`src/rtl/sum_accumulator.sv`:
```
// sum_accumulator
//   Accumulates a programmable number of unsigned WIDTH-bit samples from the
//   adder stage into an ACC_WIDTH-bit frame total, presented on a
//   valid/ready result port together with a sticky per-frame overflow flag.
//
// Ports
//   clk_i, rst_i          clock, async active-high reset
//   sum_i / sum_valid_i / sum_ready_o        sample stream in
//   len_i                 samples per frame (0 treated as 1), taken on the
//                         first accepted sample of a frame
//   result_o / result_valid_o / result_ready_i  frame total out
//   overflow_o            total wrapped past ACC_WIDTH bits this frame
//   busy_o                frame in progress (ACCUM or HOLD)
module sum_accumulator #(
  parameter int WIDTH     = 32,
  parameter int ACC_WIDTH = 40,
  parameter int LEN_WIDTH = 8
) (
  input  logic                 clk_i,
  input  logic                 rst_i,
  input  logic [WIDTH-1:0]     sum_i,
  input  logic                 sum_valid_i,
  output logic                 sum_ready_o,
  input  logic [LEN_WIDTH-1:0] len_i,
  output logic [ACC_WIDTH-1:0] result_o,
  output logic                 result_valid_o,
  input  logic                 result_ready_i,
  output logic                 overflow_o,
  output logic                 busy_o
);

  typedef enum logic [1:0] {S_IDLE, S_ACCUM, S_HOLD} state_t;

  state_t               r_state, w_state_nxt;
  logic [ACC_WIDTH-1:0] r_acc;
  logic [LEN_WIDTH-1:0] r_cnt, r_len;
  logic                 r_ovf;

  logic                 w_accept;
  logic [ACC_WIDTH-1:0] w_sum_ext;
  logic [ACC_WIDTH:0]   w_add;     // extra MSB is the carry out
  logic [LEN_WIDTH-1:0] w_cnt_inc;
  logic [LEN_WIDTH-1:0] w_len_eff;

  assign w_sum_ext = ACC_WIDTH'(sum_i);
  assign w_add     = {1'b0, r_acc} + {1'b0, w_sum_ext};
  assign w_cnt_inc = r_cnt + LEN_WIDTH'(1);
  // A zero length would never terminate; treat it as a one-sample frame.
  assign w_len_eff = (len_i == '0) ? LEN_WIDTH'(1) : len_i;
  assign w_accept  = sum_valid_i && sum_ready_o;

  always_ff @(posedge clk_i or posedge rst_i) begin
    if (rst_i) r_state <= S_IDLE;
    else       r_state <= w_state_nxt;
  end

  always_comb begin
    w_state_nxt    = r_state;
    sum_ready_o    = 1'b1;
    result_valid_o = 1'b0;
    busy_o         = 1'b0;
    case (r_state)
      S_IDLE: begin
        if (w_accept)
          w_state_nxt = (w_len_eff == LEN_WIDTH'(1)) ? S_HOLD : S_ACCUM;
      end
      S_ACCUM: begin
        busy_o = 1'b1;
        if (w_accept && (w_cnt_inc == r_len)) w_state_nxt = S_HOLD;
      end
      S_HOLD: begin
        busy_o         = 1'b1;
        sum_ready_o    = 1'b0;
        result_valid_o = 1'b1;
        if (result_ready_i) w_state_nxt = S_IDLE;
      end
      default: w_state_nxt = S_IDLE;
    endcase
  end

  // Datapath. Nothing is written in HOLD, so result and flag stay stable
  // until the downstream takes them.
  always_ff @(posedge clk_i or posedge rst_i) begin
    if (rst_i) begin
      r_acc <= '0;
      r_cnt <= '0;
      r_len <= '0;
      r_ovf <= 1'b0;
    end else if (w_accept) begin
      if (r_state == S_IDLE) begin
        r_acc <= w_sum_ext;
        r_cnt <= LEN_WIDTH'(1);
        r_len <= w_len_eff;
        r_ovf <= 1'b0;
      end else begin
        r_acc <= w_add[ACC_WIDTH-1:0];
        r_cnt <= w_cnt_inc;
        r_ovf <= r_ovf | w_add[ACC_WIDTH];
      end
    end
  end

  assign result_o   = r_acc;
  assign overflow_o = r_ovf;

endmodule

```
`config.mk`:
```
export PLATFORM = asap7
export DESIGN_NAME = sum_accumulator
export DESIGN_NICKNAME = d
export VERILOG_FILES = /design/src/rtl/sum_accumulator.sv
export SDC_FILE = /design/constraint.sdc
export NUM_CORES = 1
export LEC_CHECK = 0
export BUFFER_PORTS_ARGS = -buffer_cell BUFx2_ASAP7_75t_R
export CAP_MARGIN = 0
export CORE_UTILIZATION = 64
export CORNER = WC
export CTS_CLUSTER_SIZE = 10
export DETAILED_ROUTE_END_ITERATION = 10
export GPL_ROUTABILITY_DRIVEN = 0
export PLACE_DENSITY = 0.88
export SETUP_SLACK_MARGIN = 10.0
export SLEW_MARGIN = 10
export SYNTH_ARGS = -nofsm -noshare
export SYNTH_HDL_FRONTEND = slang
export SYNTH_SLANG_ARGS = --single-unit
```
`constraint.sdc`:
```
# times in ps, capacitances in fF
create_clock -name clk_i -period 1170 [get_ports clk_i]
set_clock_uncertainty 10 [all_clocks]
set_input_delay 175.5 -clock clk_i [delete_from_list [all_inputs] [get_ports clk_i]]
set_output_delay 175.5 -clock clk_i [all_outputs]
set_load 2 [all_outputs]
```
==> metrics.md, run 1 <==
| Metric | Value |
|---|---|
| Run status | finished clean |
| Count of port buffers added during placement | 87 |
| Cell count after synthesis | 700 |
| Syn avg cell area | 0.125 µm² |
| Final net count | 872 |
| Number of distinct library cells after synthesis | 43 |
| I/O pin count | 88 |
| Remaining number of nets flagged by the antenna check after routing | 0 |
| Relative slew margins | 22.3% |
| Final HPWL DP | 1480 µm |
| Overall die area | 188 µm² |
| Portion of the post-synthesis area used by sequential elements | 25.5% |
| Pin count of the biggest net entering global routing | 37 |
| RSZ-0062 raised after global routing | no |
| Hold_buf cts | 0 |
| Root buffer cell | BUFx4_ASAP7_75t_R |
| Power per unit of standard cell area | 4560 nW/µm² |
| DRT Wirelength | 1960 µm |
| Ys async rst share | 100% |
| Most area-hungry cell type in the Yosys netlist | DFFASRHQNx1_ASAP7_75t_R |
| GR Util All Layers | 12.5% |
| Average wire per standard cell | 2.14 µm |
| Via Count | 7,235 |
| Vias in the first global route | 6,604 |
| Area added between synthesis and finish | 12.6% |
| TritonCTS clock tree | done |
| Crit path launch type | flip-flop |
| WP data required | 1248 ps |
| Syn Std Cell Area | 87.6 µm² |
| Final number of hold-violating endpoints | 0 |
| Num rows | 43 |
| Cell leakage power | 976 nW |
| GRT overflow | 0 |
| Arrival time at the worst endpoint | 797 ps |
| Pre-Repair DR Iteration Count | 4 |
| Number of flip-flops and latches in the synthesized netlist | 59 |
| Later-pin clock latency in the skew report | 94 ps |
| Placeable core area | 135 µm² |
| Clock transition at path regs | 33 ps |
| Final sum of negative setup slack | 0 ps |
| Peak clock frequency supported by timing | 1390 MHz |
| Max-slew violation total from the final report | 0 |
| VDD IR max | 0.00211 V |
| Violation count after the first detailed-routing iteration | 195 |
| Total Power Consumption | 0.000450 W |
| Number of maximum-capacitance violations | 0 |
| Number of resized instances in the post-cts repair step | 0 |
| Effective utilization at floorplan | 64.7% |
| Antenna cells | 0 |
| Post-CTS setup buffer count | 0 |
| Maximum fanout count along the critical path | 4 |
| CTS Buf Count | 9 |
| Count of H-tree levels built during CTS | 3 |
| Worst min path class | flip-flop to flip-flop |
| Core Util, Final | 72.9% |
| Tcrit/Tclk final | 61.4% |
| Minimum period implied by the final worst setup slack | 719 ps |
| Most common flop cell mapped by yosys | DFFASRHQNx1_ASAP7_75t_R |
| Longest Clk Path Bufs | 2 |
| Sort of element at the end of the critical path | flip-flop |
| Clock tree sinks | 59 |
| Number of failing setup endpoints in the final timing report | 0 |
| Number of remaining DRC errors | 0 |
| Die boundary height | 13.7 µm |
| Die extent in x | 13.7 µm |
| Global-route wire length before repair | 3120 µm |
| Via-per-instance ratio | 7.88 |
| Share of final-layout standard cells stronger than drive strength 1 | 43.9% |
| Number of warnings printed during yosys synthesis | 1 |
| Worst slew pin tran | 249 ps |
| Type of the setup path with the least slack | flip-flop to flip-flop |
| Fraction of synthesized cell area taken by the top area cell type | 25.5% |
| Cell types with the largest area share after synthesis | DFFASRHQNx1_ASAP7_75t_R, XNOR2x2_ASAP7_75t_R, AND2x2_ASAP7_75t_R |
through the flow:
stage               hold WS [ps]  cell area (µm²)  cells  worst slack (ps)
floorplan                   75.7             90.1    758               444
global placement            79.7             96.8    900               395
detailed placement          81.3             96.8    900               384
CTS                         80.5             98.4    916               455
global route                84.3             98.7    918               432
finish                      82.3             98.7    918               451
flip-flops by register name (all words and copies together), names as in the netlist:
| signal | count |
|---|---|
| result_o | 40 |
| r_cnt | 8 |
| r_len | 8 |
| r_state | 2 |
| overflow_o | 1 |
cell type report:
class	count	area, µm²
Tap cell	86	2.51
Clock inverter	5	0.437
Clock buffer	11	1.20
Multi-Input combinational cell	526	59.1
Fill cell	721	36.8
Timing Repair Buffer	92	6.82
Sequential cell	59	22.4
Inverter	80	3.69
Tie cell	59	2.58
cell usage after synthesis (12+ instances only):
library cell             number
AND2x2_ASAP7_75t_R           66
BUFx2_ASAP7_75t_R            34
AO21x1_ASAP7_75t_R           66
AOI21x1_ASAP7_75t_R          13
AND3x1_ASAP7_75t_R           33
NAND2x1_ASAP7_75t_R          44
OR4x1_ASAP7_75t_R            16
XNOR2x2_ASAP7_75t_R          49
MAJx2_ASAP7_75t_R            16
DFFASRHQNx1_ASAP7_75t_R      59
OA21x2_ASAP7_75t_R           28
NOR2x1_ASAP7_75t_R           19
OAI21x1_ASAP7_75t_R          18
OR3x1_ASAP7_75t_R            19
AO222x2_ASAP7_75t_R          12
INVx1_ASAP7_75t_R            71
OA211x2_ASAP7_75t_R          30
OR2x2_ASAP7_75t_R            15
XOR2x2_ASAP7_75t_R           12
placed cells by master, fill, tap and decap left out, types with 28 or more instances in the layout:
master and n:
BUFx2_ASAP7_75t_R 91, INVx1_ASAP7_75t_R 70, OA211x2_ASAP7_75t_R 30, XNOR2x2_ASAP7_75t_R 49, AND3x1_ASAP7_75t_R 33, AO21x1_ASAP7_75t_R 65, TIEHIx1_ASAP7_75t_R 59, OA21x2_ASAP7_75t_R 28
AND2x2_ASAP7_75t_R 66, DFFASRHQNx1_ASAP7_75t_R 59, NAND2x1_ASAP7_75t_R 44
path summary, 6_finish.rpt:
kind                                         start                       end  slack (ps)  cells after the start
min in group asynchronous                    rst_i  result_o[35]$_DFFE_PP0P_          93                      2
max reg2reg                result_o[0]$_DFFE_PP0P_  result_o[28]$_DFFE_PP0P_         451                     13
min reg2reg                   r_len[0]$_DFFE_PP0P_      r_len[0]$_DFFE_PP0P_          82                      1
min                           r_len[0]$_DFFE_PP0P_      r_len[0]$_DFFE_PP0P_          82                      1
max in group asynchronous                    rst_i   result_o[7]$_DFFE_PP0P_         862                      3
max                        result_o[0]$_DFFE_PP0P_  result_o[28]$_DFFE_PP0P_         451                     13
logic make-up (layout without fill, tap and decap cells):
group           Yosys count  after routing  share of synthesized area [%]
compound gates          208            208                           28.2
xor+xnor                 63             63                           11.6
fa+ha+maj                17             17                           2.63
buf+inv                 114            188                           7.01
flops                    59             59                           25.5
other cells               1             59                         0.0499
simple gates            238            238                           25.0
critical path: stages (launching register included):
cell	delay, ps
DFFASRHQNx1_ASAP7_75t_R	105
INVx1_ASAP7_75t_R	27
AND2x2_ASAP7_75t_R	38
FAx1_ASAP7_75t_R	47
INVx1_ASAP7_75t_R	45
MAJx2_ASAP7_75t_R	58
AO211x2_ASAP7_75t_R	44
AO31x2_ASAP7_75t_R	37
AO21x1_ASAP7_75t_R	40
AO221x2_ASAP7_75t_R	68
AOI211x1_ASAP7_75t_R	45
XNOR2x2_ASAP7_75t_R	66
AO31x2_ASAP7_75t_R	31
AO221x2_ASAP7_75t_R	50
routing by layer:
metal  part of all wire [%]  wire length [µm]  GRT usage (%)  vias to the layer above
M7                        0                 0              0                        -
M6                        0                 0              0                        0
M5                      3.8                75           4.11                        0
M4                       11               217           3.12                       72
M3                       51               997           26.3                      532
M2                       34               671           27.4                     3968
M1                        -                 -              -                     2663
where the power goes:
group,internal (W),leakage [nW],switching (W)
sequential,0.0000725,136,0.0000285
combinational,0.000162,813,0.000150
clock,0.0000160,27.1,0.0000201
total,0.000250,976,0.000199
(Power assumes the default switching activity.)
==> run 2, diff against run 1 <==
- ABC_AREA: not set -> 1
- CORE_UTILIZATION: 64 -> 54
- PLACE_DENSITY: 0.88 -> 0.79
- clock period: 1170 -> 660 ps (I/O delays scaled with it)
==> metrics.md, run 2 <==
| Metric | Value |
|---|---|
| Run status | finished clean |
| Final number of hold-violating endpoints | 0 (unchanged) |
| Pin count of the biggest net entering global routing | 45 (+22%) |
| Design Area, Final | 105 µm² (+6.7%) |
| Via-per-instance ratio | 6.82 (-13%) |
| Clock tree sinks | 59 (unchanged) |
| VDD IR max | 0.00221 V (+4.4%) |
| DRT Wirelength | 1930 µm (-1.7%) |
| Cell breakdown of the critical path | INVx1, FAx1, INVx1, NAND3x1, NOR2x1, OAI21x1, OAI21x1, AOI21x1, OAI21x1, NAND2x1, INVx1, NOR2x2 |
| WP data required | 714 ps (-534 ps) |
| Die extent in x | 15.1 µm (+10%) |
| Ys async rst share | 100% (unchanged) |
| Capture point of the worst reg-to-reg path | result_o[33]$_DFFE_PP0P_ |
| Crit-path max cell delay | 116 ps (+11 ps) |
| Effective utilization at floorplan | 54.9% (-9.8 points) |
| Global-route wire length before repair | 3110 µm (-0.32%) |
| Num rows | 48 (+12%) |
| Final setup margin | 76.6 ps (-375 ps) |
| Cell area reported after detailed placement | 104 µm² (+7.0%) |
| Cell count after synthesis | 794 (+13%) |
| Hold_buf cts | 0 (unchanged) |
| Most common flop cell mapped by yosys | DFFASRHQNx1_ASAP7_75t_R |
| Number of remaining DRC errors | 0 (unchanged) |
| Maximum fanout count along the critical path | 4 (unchanged) |
| Number of maximum-capacitance violations | 0 (unchanged) |
| Peak clock frequency supported by timing | 1710 MHz (+23%) |
| Worst slew pin tran | 222 ps (-26.9 ps) |
| Total Power Consumption | 0.000857 W (+90%) |
| Cell leakage power | 1000 nW (+2.5%) |
| Fraction of synthesized cell area taken by the top area cell type | 24.1% (-1.5 points) |
| Path depth of the worst reg2reg path | 12 (-1) |
| Vias in the first global route | 6,517 (-1.3%) |
| Final net count | 980 (+12%) |
| Violation count after the first detailed-routing iteration | 133 (-32%) |
| Count of buffering cells on the critical path with inverters included | 3 (+1) |
| Setup slack of the most critical reg-to-reg path | 77 ps (-375 ps) |
| Later-pin clock latency in the skew report | 93 ps (about the same) |
| Syn avg cell area | 0.117 µm² (-6.4%) |
| Crit path launch type | flip-flop |
| Tcrit/Tclk final | 88.4% (+27 points) |
| Terminating pin of the worst hold path | r_len[4]$_DFFE_PP0P_ |
| Remaining number of nets flagged by the antenna check after routing | 0 (unchanged) |
| Placeable core area | 169 µm² (+25%) |
| Type of the setup path with the least slack | flip-flop to flip-flop |
| Arrival time at the worst endpoint | 637 ps (-160 ps) |
| Portion of the post-synthesis area used by sequential elements | 24.1% (-1.5 points) |
| Via Count | 7,069 (-2.3%) |
| Slowest cell on crit path | DFFASRHQNx1_ASAP7_75t_R |
| Worst min path class | primary input to flip-flop |
| Relative slew margins | 30.7% (+8.4 points) |
| Number of flip-flops and latches in the synthesized netlist | 59 (unchanged) |
| Cell types with the largest area share after synthesis | DFFASRHQNx1_ASAP7_75t_R, AOI21x1_ASAP7_75t_R, OAI21x1_ASAP7_75t_R |
| Longest Clk Path Bufs | 2 (unchanged) |
| Most area-hungry cell type in the Yosys netlist | DFFASRHQNx1_ASAP7_75t_R |
| Final HPWL DP | 1570 µm (+6.0%) |
| Minimum period implied by the final worst setup slack | 583 ps (-135 ps) |
| Max-slew violation total from the final report | 0 (unchanged) |
| TritonCTS clock tree | done |
| Clock transition at path regs | 32 ps (about the same) |
| Antenna cells | 0 (unchanged) |
| Cell count of the worst hold path | 2 (+1) |
| Power per unit of standard cell area | 8140 nW/µm² (+78%) |
| Top library cells by usage in the layout, fill and taps aside | INVx1_ASAP7_75t_R, BUFx2_ASAP7_75t_R, NOR2x1_ASAP7_75t_R |
| Routed wl M4 | 200 µm (-7.8%) |
| Share of final-layout standard cells stronger than drive strength 1 | 27.3% (-17 points) |
| Overall die area | 229 µm² (+22%) |
| CTS Buf Count | 9 (unchanged) |
| Average wire per standard cell | 1.86 µm (-13%) |
| Cell with the most instances after synthesis | INVx1_ASAP7_75t_R |
| Number of resized instances in the post-cts repair step | 0 (unchanged) |
| Post-CTS setup buffer count | 0 (unchanged) |
| Sort of element at the end of the critical path | flip-flop |
| Launch instance of the worst register-to-register path | result_o[1]$_DFFE_PP0P_ |
| Most common cell after layout, fill and taps aside | INVx1_ASAP7_75t_R |
| GR Util All Layers | 10.6% (-2.0 points) |
| Max FFs per register | 40 (unchanged) |
| Pre-Repair DR Iteration Count | 3 (-1) |
| Number of failing setup endpoints in the final timing report | 0 (unchanged) |
| Final sum of negative setup slack | 0 ps (unchanged) |
| Hold path start | len_i[4] |
| Root buffer cell | BUFx4_ASAP7_75t_R |
| M3 routed wirelength | 921 µm (-7.6%) |
| M2 routed wirelength after detailed routing | 748 µm (+11%) |
| Area added between synthesis and finish | 13.3% |
| I/O pin count | 88 (unchanged) |
| Number of distinct library cells after synthesis | 41 (-4.7%) |
| RSZ-0062 raised after global routing | no |
| Count of H-tree levels built during CTS | 3 (unchanged) |
| List of most frequent post-synthesis cells | INVx1_ASAP7_75t_R, NOR2x1_ASAP7_75t_R, NAND2x1_ASAP7_75t_R |
| Die boundary height | 15.1 µm (+10%) |
| Syn Std Cell Area | 93.0 µm² (+6.1%) |
| Worst slack at placement | 58.3 ps (-326 ps) |
| Count of port buffers added during placement | 87 (unchanged) |
| Number of warnings printed during yosys synthesis | 1 (unchanged) |
| GRT overflow | 0 (unchanged) |
| Family with the most delay on the worst path | compound AO/OA/AOI/OAI gates |
## run 2: cell types whose count changed in the layout (fill, tap and decap cells not counted), moves of 23 or more
cell / change
INVx1_ASAP7_75t_R: +68
OA211x2_ASAP7_75t_R: -30
AND3x1_ASAP7_75t_R: -28
OAI21x1_ASAP7_75t_R: +58
AOI21x1_ASAP7_75t_R: +64
AO21x1_ASAP7_75t_R: -23
NAND2x1_ASAP7_75t_R: +35
NOR2x1_ASAP7_75t_R: +66
## run 2: layout make-up
class                      instances  area (µm²)
clock buffer                      13        1.52
clock inverter                     3       0.248
tie                               59        2.58
sequential                        59        22.4
multi-input combinational        563        62.1
inverter                         148        6.72
timing repair buffer              95        6.93
tap                               96        2.80
fill                             979        64.1
## run 2: worst max-delay path by stage
stage,startpoint,slack [ps],cells after the start,to
final,result_o[1]$_DFFE_PP0P_,77,12,result_o[33]$_DFFE_PP0P_
after global routing,result_o[1]$_DFFE_PP0P_,56,12,result_o[33]$_DFFE_PP0P_
after global placement,sum_i[0],68,14,result_o[33]$_DFFE_PP0P_
after floorplan,result_o[1]$_DFFE_PP0P_,108,12,result_o[32]$_DFFE_PP0P_
after CTS,result_o[1]$_DFFE_PP0P_,78,12,result_o[33]$_DFFE_PP0P_
after detailed placement,sum_i[0],58,14,result_o[33]$_DFFE_PP0P_
## run 2: where the power goes
| group | internal [W] | switching, W | total, W |
|---|---|---|---|
| clock network | 0.0000339 | 0.0000325 | 0.0000664 |
| registers | 0.000125 | 0.0000427 | 0.000168 |
| logic | 0.000258 | 0.000363 | 0.000623 |
## run 2: routing by layer
layer	vias to the layer above	track usage, %	share of wire, %
M7	-	0	0
M6	0	0	0
M5	0	3.01	3.0
M4	61	2.13	10
M3	435	20.6	48
M2	3812	25.7	39
M1	2761	-	-
## run 2: cells by family (layout without fill, tap and decap cells)
group	after synthesis	after routing	synth area share, %
AND/OR/NAND/NOR	268	268	28.1
AO/OA/AOI/OAI	237	237	28.7
buffers and inverters	171	259	9.06
flip-flops	59	59	24.1
XOR/XNOR	52	52	9.06
adder cells (fa/ha/maj)	6	6	0.925
other	1	59	0.0470
## run 2: stage by stage
stage / hold slack, ps / utilization, % / std cells
after floorplan: 71.6 / - / 852
after detailed placement: 77.8 / 61.1 / 1020
after CTS: 22.3 / 62.2 / 1036
after global placement: 75.2 / 61.1 / 1020
final: 26.1 / 62.2 / 1036
after global routing: 17.4 / 62.2 / 1036
==> run 3, diff against run 2 <==
- PLACE_DENSITY: 0.79 -> 0.81
==> metrics.md, run 3 (synthesis gave the netlist of run 2 again) <==
| Metric | Value |
|---|---|
| Most common cell after layout, fill and taps aside | INVx1_ASAP7_75t_R |
| Hold path start | len_i[2] |
| Power per unit of standard cell area | 8160 nW/µm² (+0.35%) |
| Area added between synthesis and finish | 13.3% (about the same) |
| Share of final-layout standard cells stronger than drive strength 1 | 27.3% (-0.077 points) |
| Worst min path class | primary input to flip-flop |
| Final sum of negative setup slack | 0 ps (unchanged) |
| Final net count | 979 (-0.10%) |
| Pre-Repair DR Iteration Count | 4 (+1) |
| Run status | finished clean |
| Clock tree sinks | 59 (unchanged) |
| Die boundary height | 15.1 µm (unchanged) |
| Maximum fanout count along the critical path | 4 (unchanged) |
| Final setup margin | 71.9 ps (-4.70 ps) |
| Post-CTS setup buffer count | 0 (unchanged) |
| Filler Cells Inserted | 952 (-2.8%) |
| Pin count of the biggest net entering global routing | 45 (unchanged) |
| Cell leakage power | 1000 nW (+0.15%) |
| Longest Clk Path Bufs | 2 (unchanged) |
| VDD IR max | 0.00224 V (+1.5%) |
| Vias in the first global route | 6,528 (+0.17%) |
| Number of resized instances in the post-cts repair step | 0 (unchanged) |
| Final number of hold-violating endpoints | 0 (unchanged) |
| Num rows | 48 (unchanged) |
| Global-route wire length before repair | 3150 µm (+1.2%) |
| Launch instance of the worst register-to-register path | result_o[1]$_DFFE_PP0P_ |
| Number of remaining DRC errors | 0 (unchanged) |
| Die extent in x | 15.1 µm (unchanged) |
| Number of maximum-capacitance violations | 0 (unchanged) |
| Remaining number of nets flagged by the antenna check after routing | 0 (unchanged) |
| GRT overflow | 0 (unchanged) |
| Worst slack at placement | 53.8 ps (-4.55 ps) |
| Relative slew margins | 33.3% (+2.6 points) |
| Worst setup path start | result_o[1]$_DFFE_PP0P_ |
| Minimum period implied by the final worst setup slack | 588 ps (+4.70 ps) |
| Count of H-tree levels built during CTS | 3 (unchanged) |
| DRT Wirelength | 1960 µm (+1.6%) |
| Tcrit/Tclk final | 89.1% (+0.71 points) |
| Arrival time at the worst endpoint | 642 ps (+5 ps) |
| GR Util All Layers | 10.7% (+0.12 points) |
| Max-slew violation total from the final report | 0 (unchanged) |
| Max FFs per register | 40 (unchanged) |
| Via-per-instance ratio | 6.93 (+1.5%) |
| Peak clock frequency supported by timing | 1700 MHz (-0.80%) |
| RSZ-0062 raised after global routing | no |
| Later-pin clock latency in the skew report | 93 ps (about the same) |
| Sort of element at the end of the critical path | flip-flop |
| TritonCTS clock tree | done |
| WP data required | 714 ps (about the same) |
| Hold_buf cts | 0 (unchanged) |
| Number of failing setup endpoints in the final timing report | 0 (unchanged) |
| Root buffer cell | BUFx4_ASAP7_75t_R |
| Type of the setup path with the least slack | flip-flop to flip-flop |
| Average wire per standard cell | 1.89 µm (+1.7%) |
| Top library cells by usage in the layout, fill and taps aside | INVx1_ASAP7_75t_R, BUFx2_ASAP7_75t_R, NOR2x1_ASAP7_75t_R |
| Worst slew pin tran | 213 ps (-8.48 ps) |
| Crit path launch type | flip-flop |
| Final HPWL DP | 1600 µm (+1.7%) |
| Overall die area | 229 µm² (unchanged) |
| Via Count | 7,168 (+1.4%) |
| Placeable core area | 169 µm² (unchanged) |
| CTS Buf Count | 9 (unchanged) |
| Antenna cells | 0 (unchanged) |
| Count of port buffers added during placement | 87 (unchanged) |
| Clock transition at path regs | 33 ps (about the same) |
| Effective utilization at floorplan | 54.9% (unchanged) |
| Violation count after the first detailed-routing iteration | 160 (+20%) |
| I/O pin count | 88 (unchanged) |
-- run 3: cell types whose count changed in the layout (fill, tap and decap cells not counted), sizes merged --
| cell | delta |
|---|---|
| BUF | -1 |
-- run 3: routing by layer --
layer | wire [µm] | part of all wire [%] | up-vias | global-route usage [%]
M1 | - | - | 2760 | -
M2 | 746 | 38 | 3920 | 25.7
M3 | 940 | 48 | 429 | 20.8
M4 | 216 | 11 | 59 | 2.67
M5 | 56 | 2.9 | 0 | 2.94
M6 | 0 | 0 | 0 | 0
M7 | 0 | 0 | - | 0
-- run 3: cell type report --
type / count / area, µm² / share of cell area, %
Clock buffer: 13 / 1.55 / 1.47
Clock inverter: 3 / 0.233 / 0.222
Inverter: 148 / 6.72 / 6.38
Multi-Input combinational cell: 563 / 62.1 / 59.0
Sequential cell: 59 / 22.4 / 21.2
Tap cell: 96 / 2.80 / 2.66
Tie cell: 59 / 2.58 / 2.45
Timing Repair Buffer: 94 / 6.93 / 6.58
-- run 3: worst max-delay path: stages (launching register included) --
cell and delay [ps]:
DFFASRHQNx1_ASAP7_75t_R 117, INVx1_ASAP7_75t_R 40, FAx1_ASAP7_75t_R 52, INVx1_ASAP7_75t_R 28, NAND3x1_ASAP7_75t_R 45, NOR2x1_ASAP7_75t_R 28, OAI21x1_ASAP7_75t_R 43, OAI21x1_ASAP7_75t_R 42
AOI21x1_ASAP7_75t_R 38, OAI21x1_ASAP7_75t_R 29, NAND2x1_ASAP7_75t_R 35, INVx1_ASAP7_75t_R 33, NOR2x2_ASAP7_75t_R 18
-- run 3: metrics by stage --
stage	util, %	power, W	hold WS, ps	cell area [µm²]	cells
6_report	62.2	0.000860	24.8	105	1035
2_1_floorplan	-	0.000702	71.6	95.5	852
5_1_grt	62.2	0.000898	18.2	105	1035
3_3_place_gp	61.1	0.000787	75.6	104	1019
4_1_cts	62.2	0.000860	22.4	105	1035
3_5_place_dp	61.1	0.000790	76.2	104	1019
-- run 3: worst paths after layout --
check                                                 to  slack (ps)  cells after the start
max in group asynchronous       result_o[15]$_DFFE_PP0P_         434                      3
min in group asynchronous       result_o[39]$_DFFE_PP0P_          45                      2
worst min register to register    overflow_o$_DFFE_PP0P_          77                      1
worst min-delay path                r_len[2]$_DFFE_PP0P_          25                      2
worst max register to register  result_o[33]$_DFFE_PP0P_          72                     12
worst max-delay path            result_o[33]$_DFFE_PP0P_          72                     12
-- run 3: report_power, final --
part,leakage [nW],total (W),internal (W),switching (W)
combinational,840,0.000624,0.000258,0.000365
clock,30.2,0.0000679,0.0000347,0.0000332
sequential,132,0.000168,0.000125,0.0000428
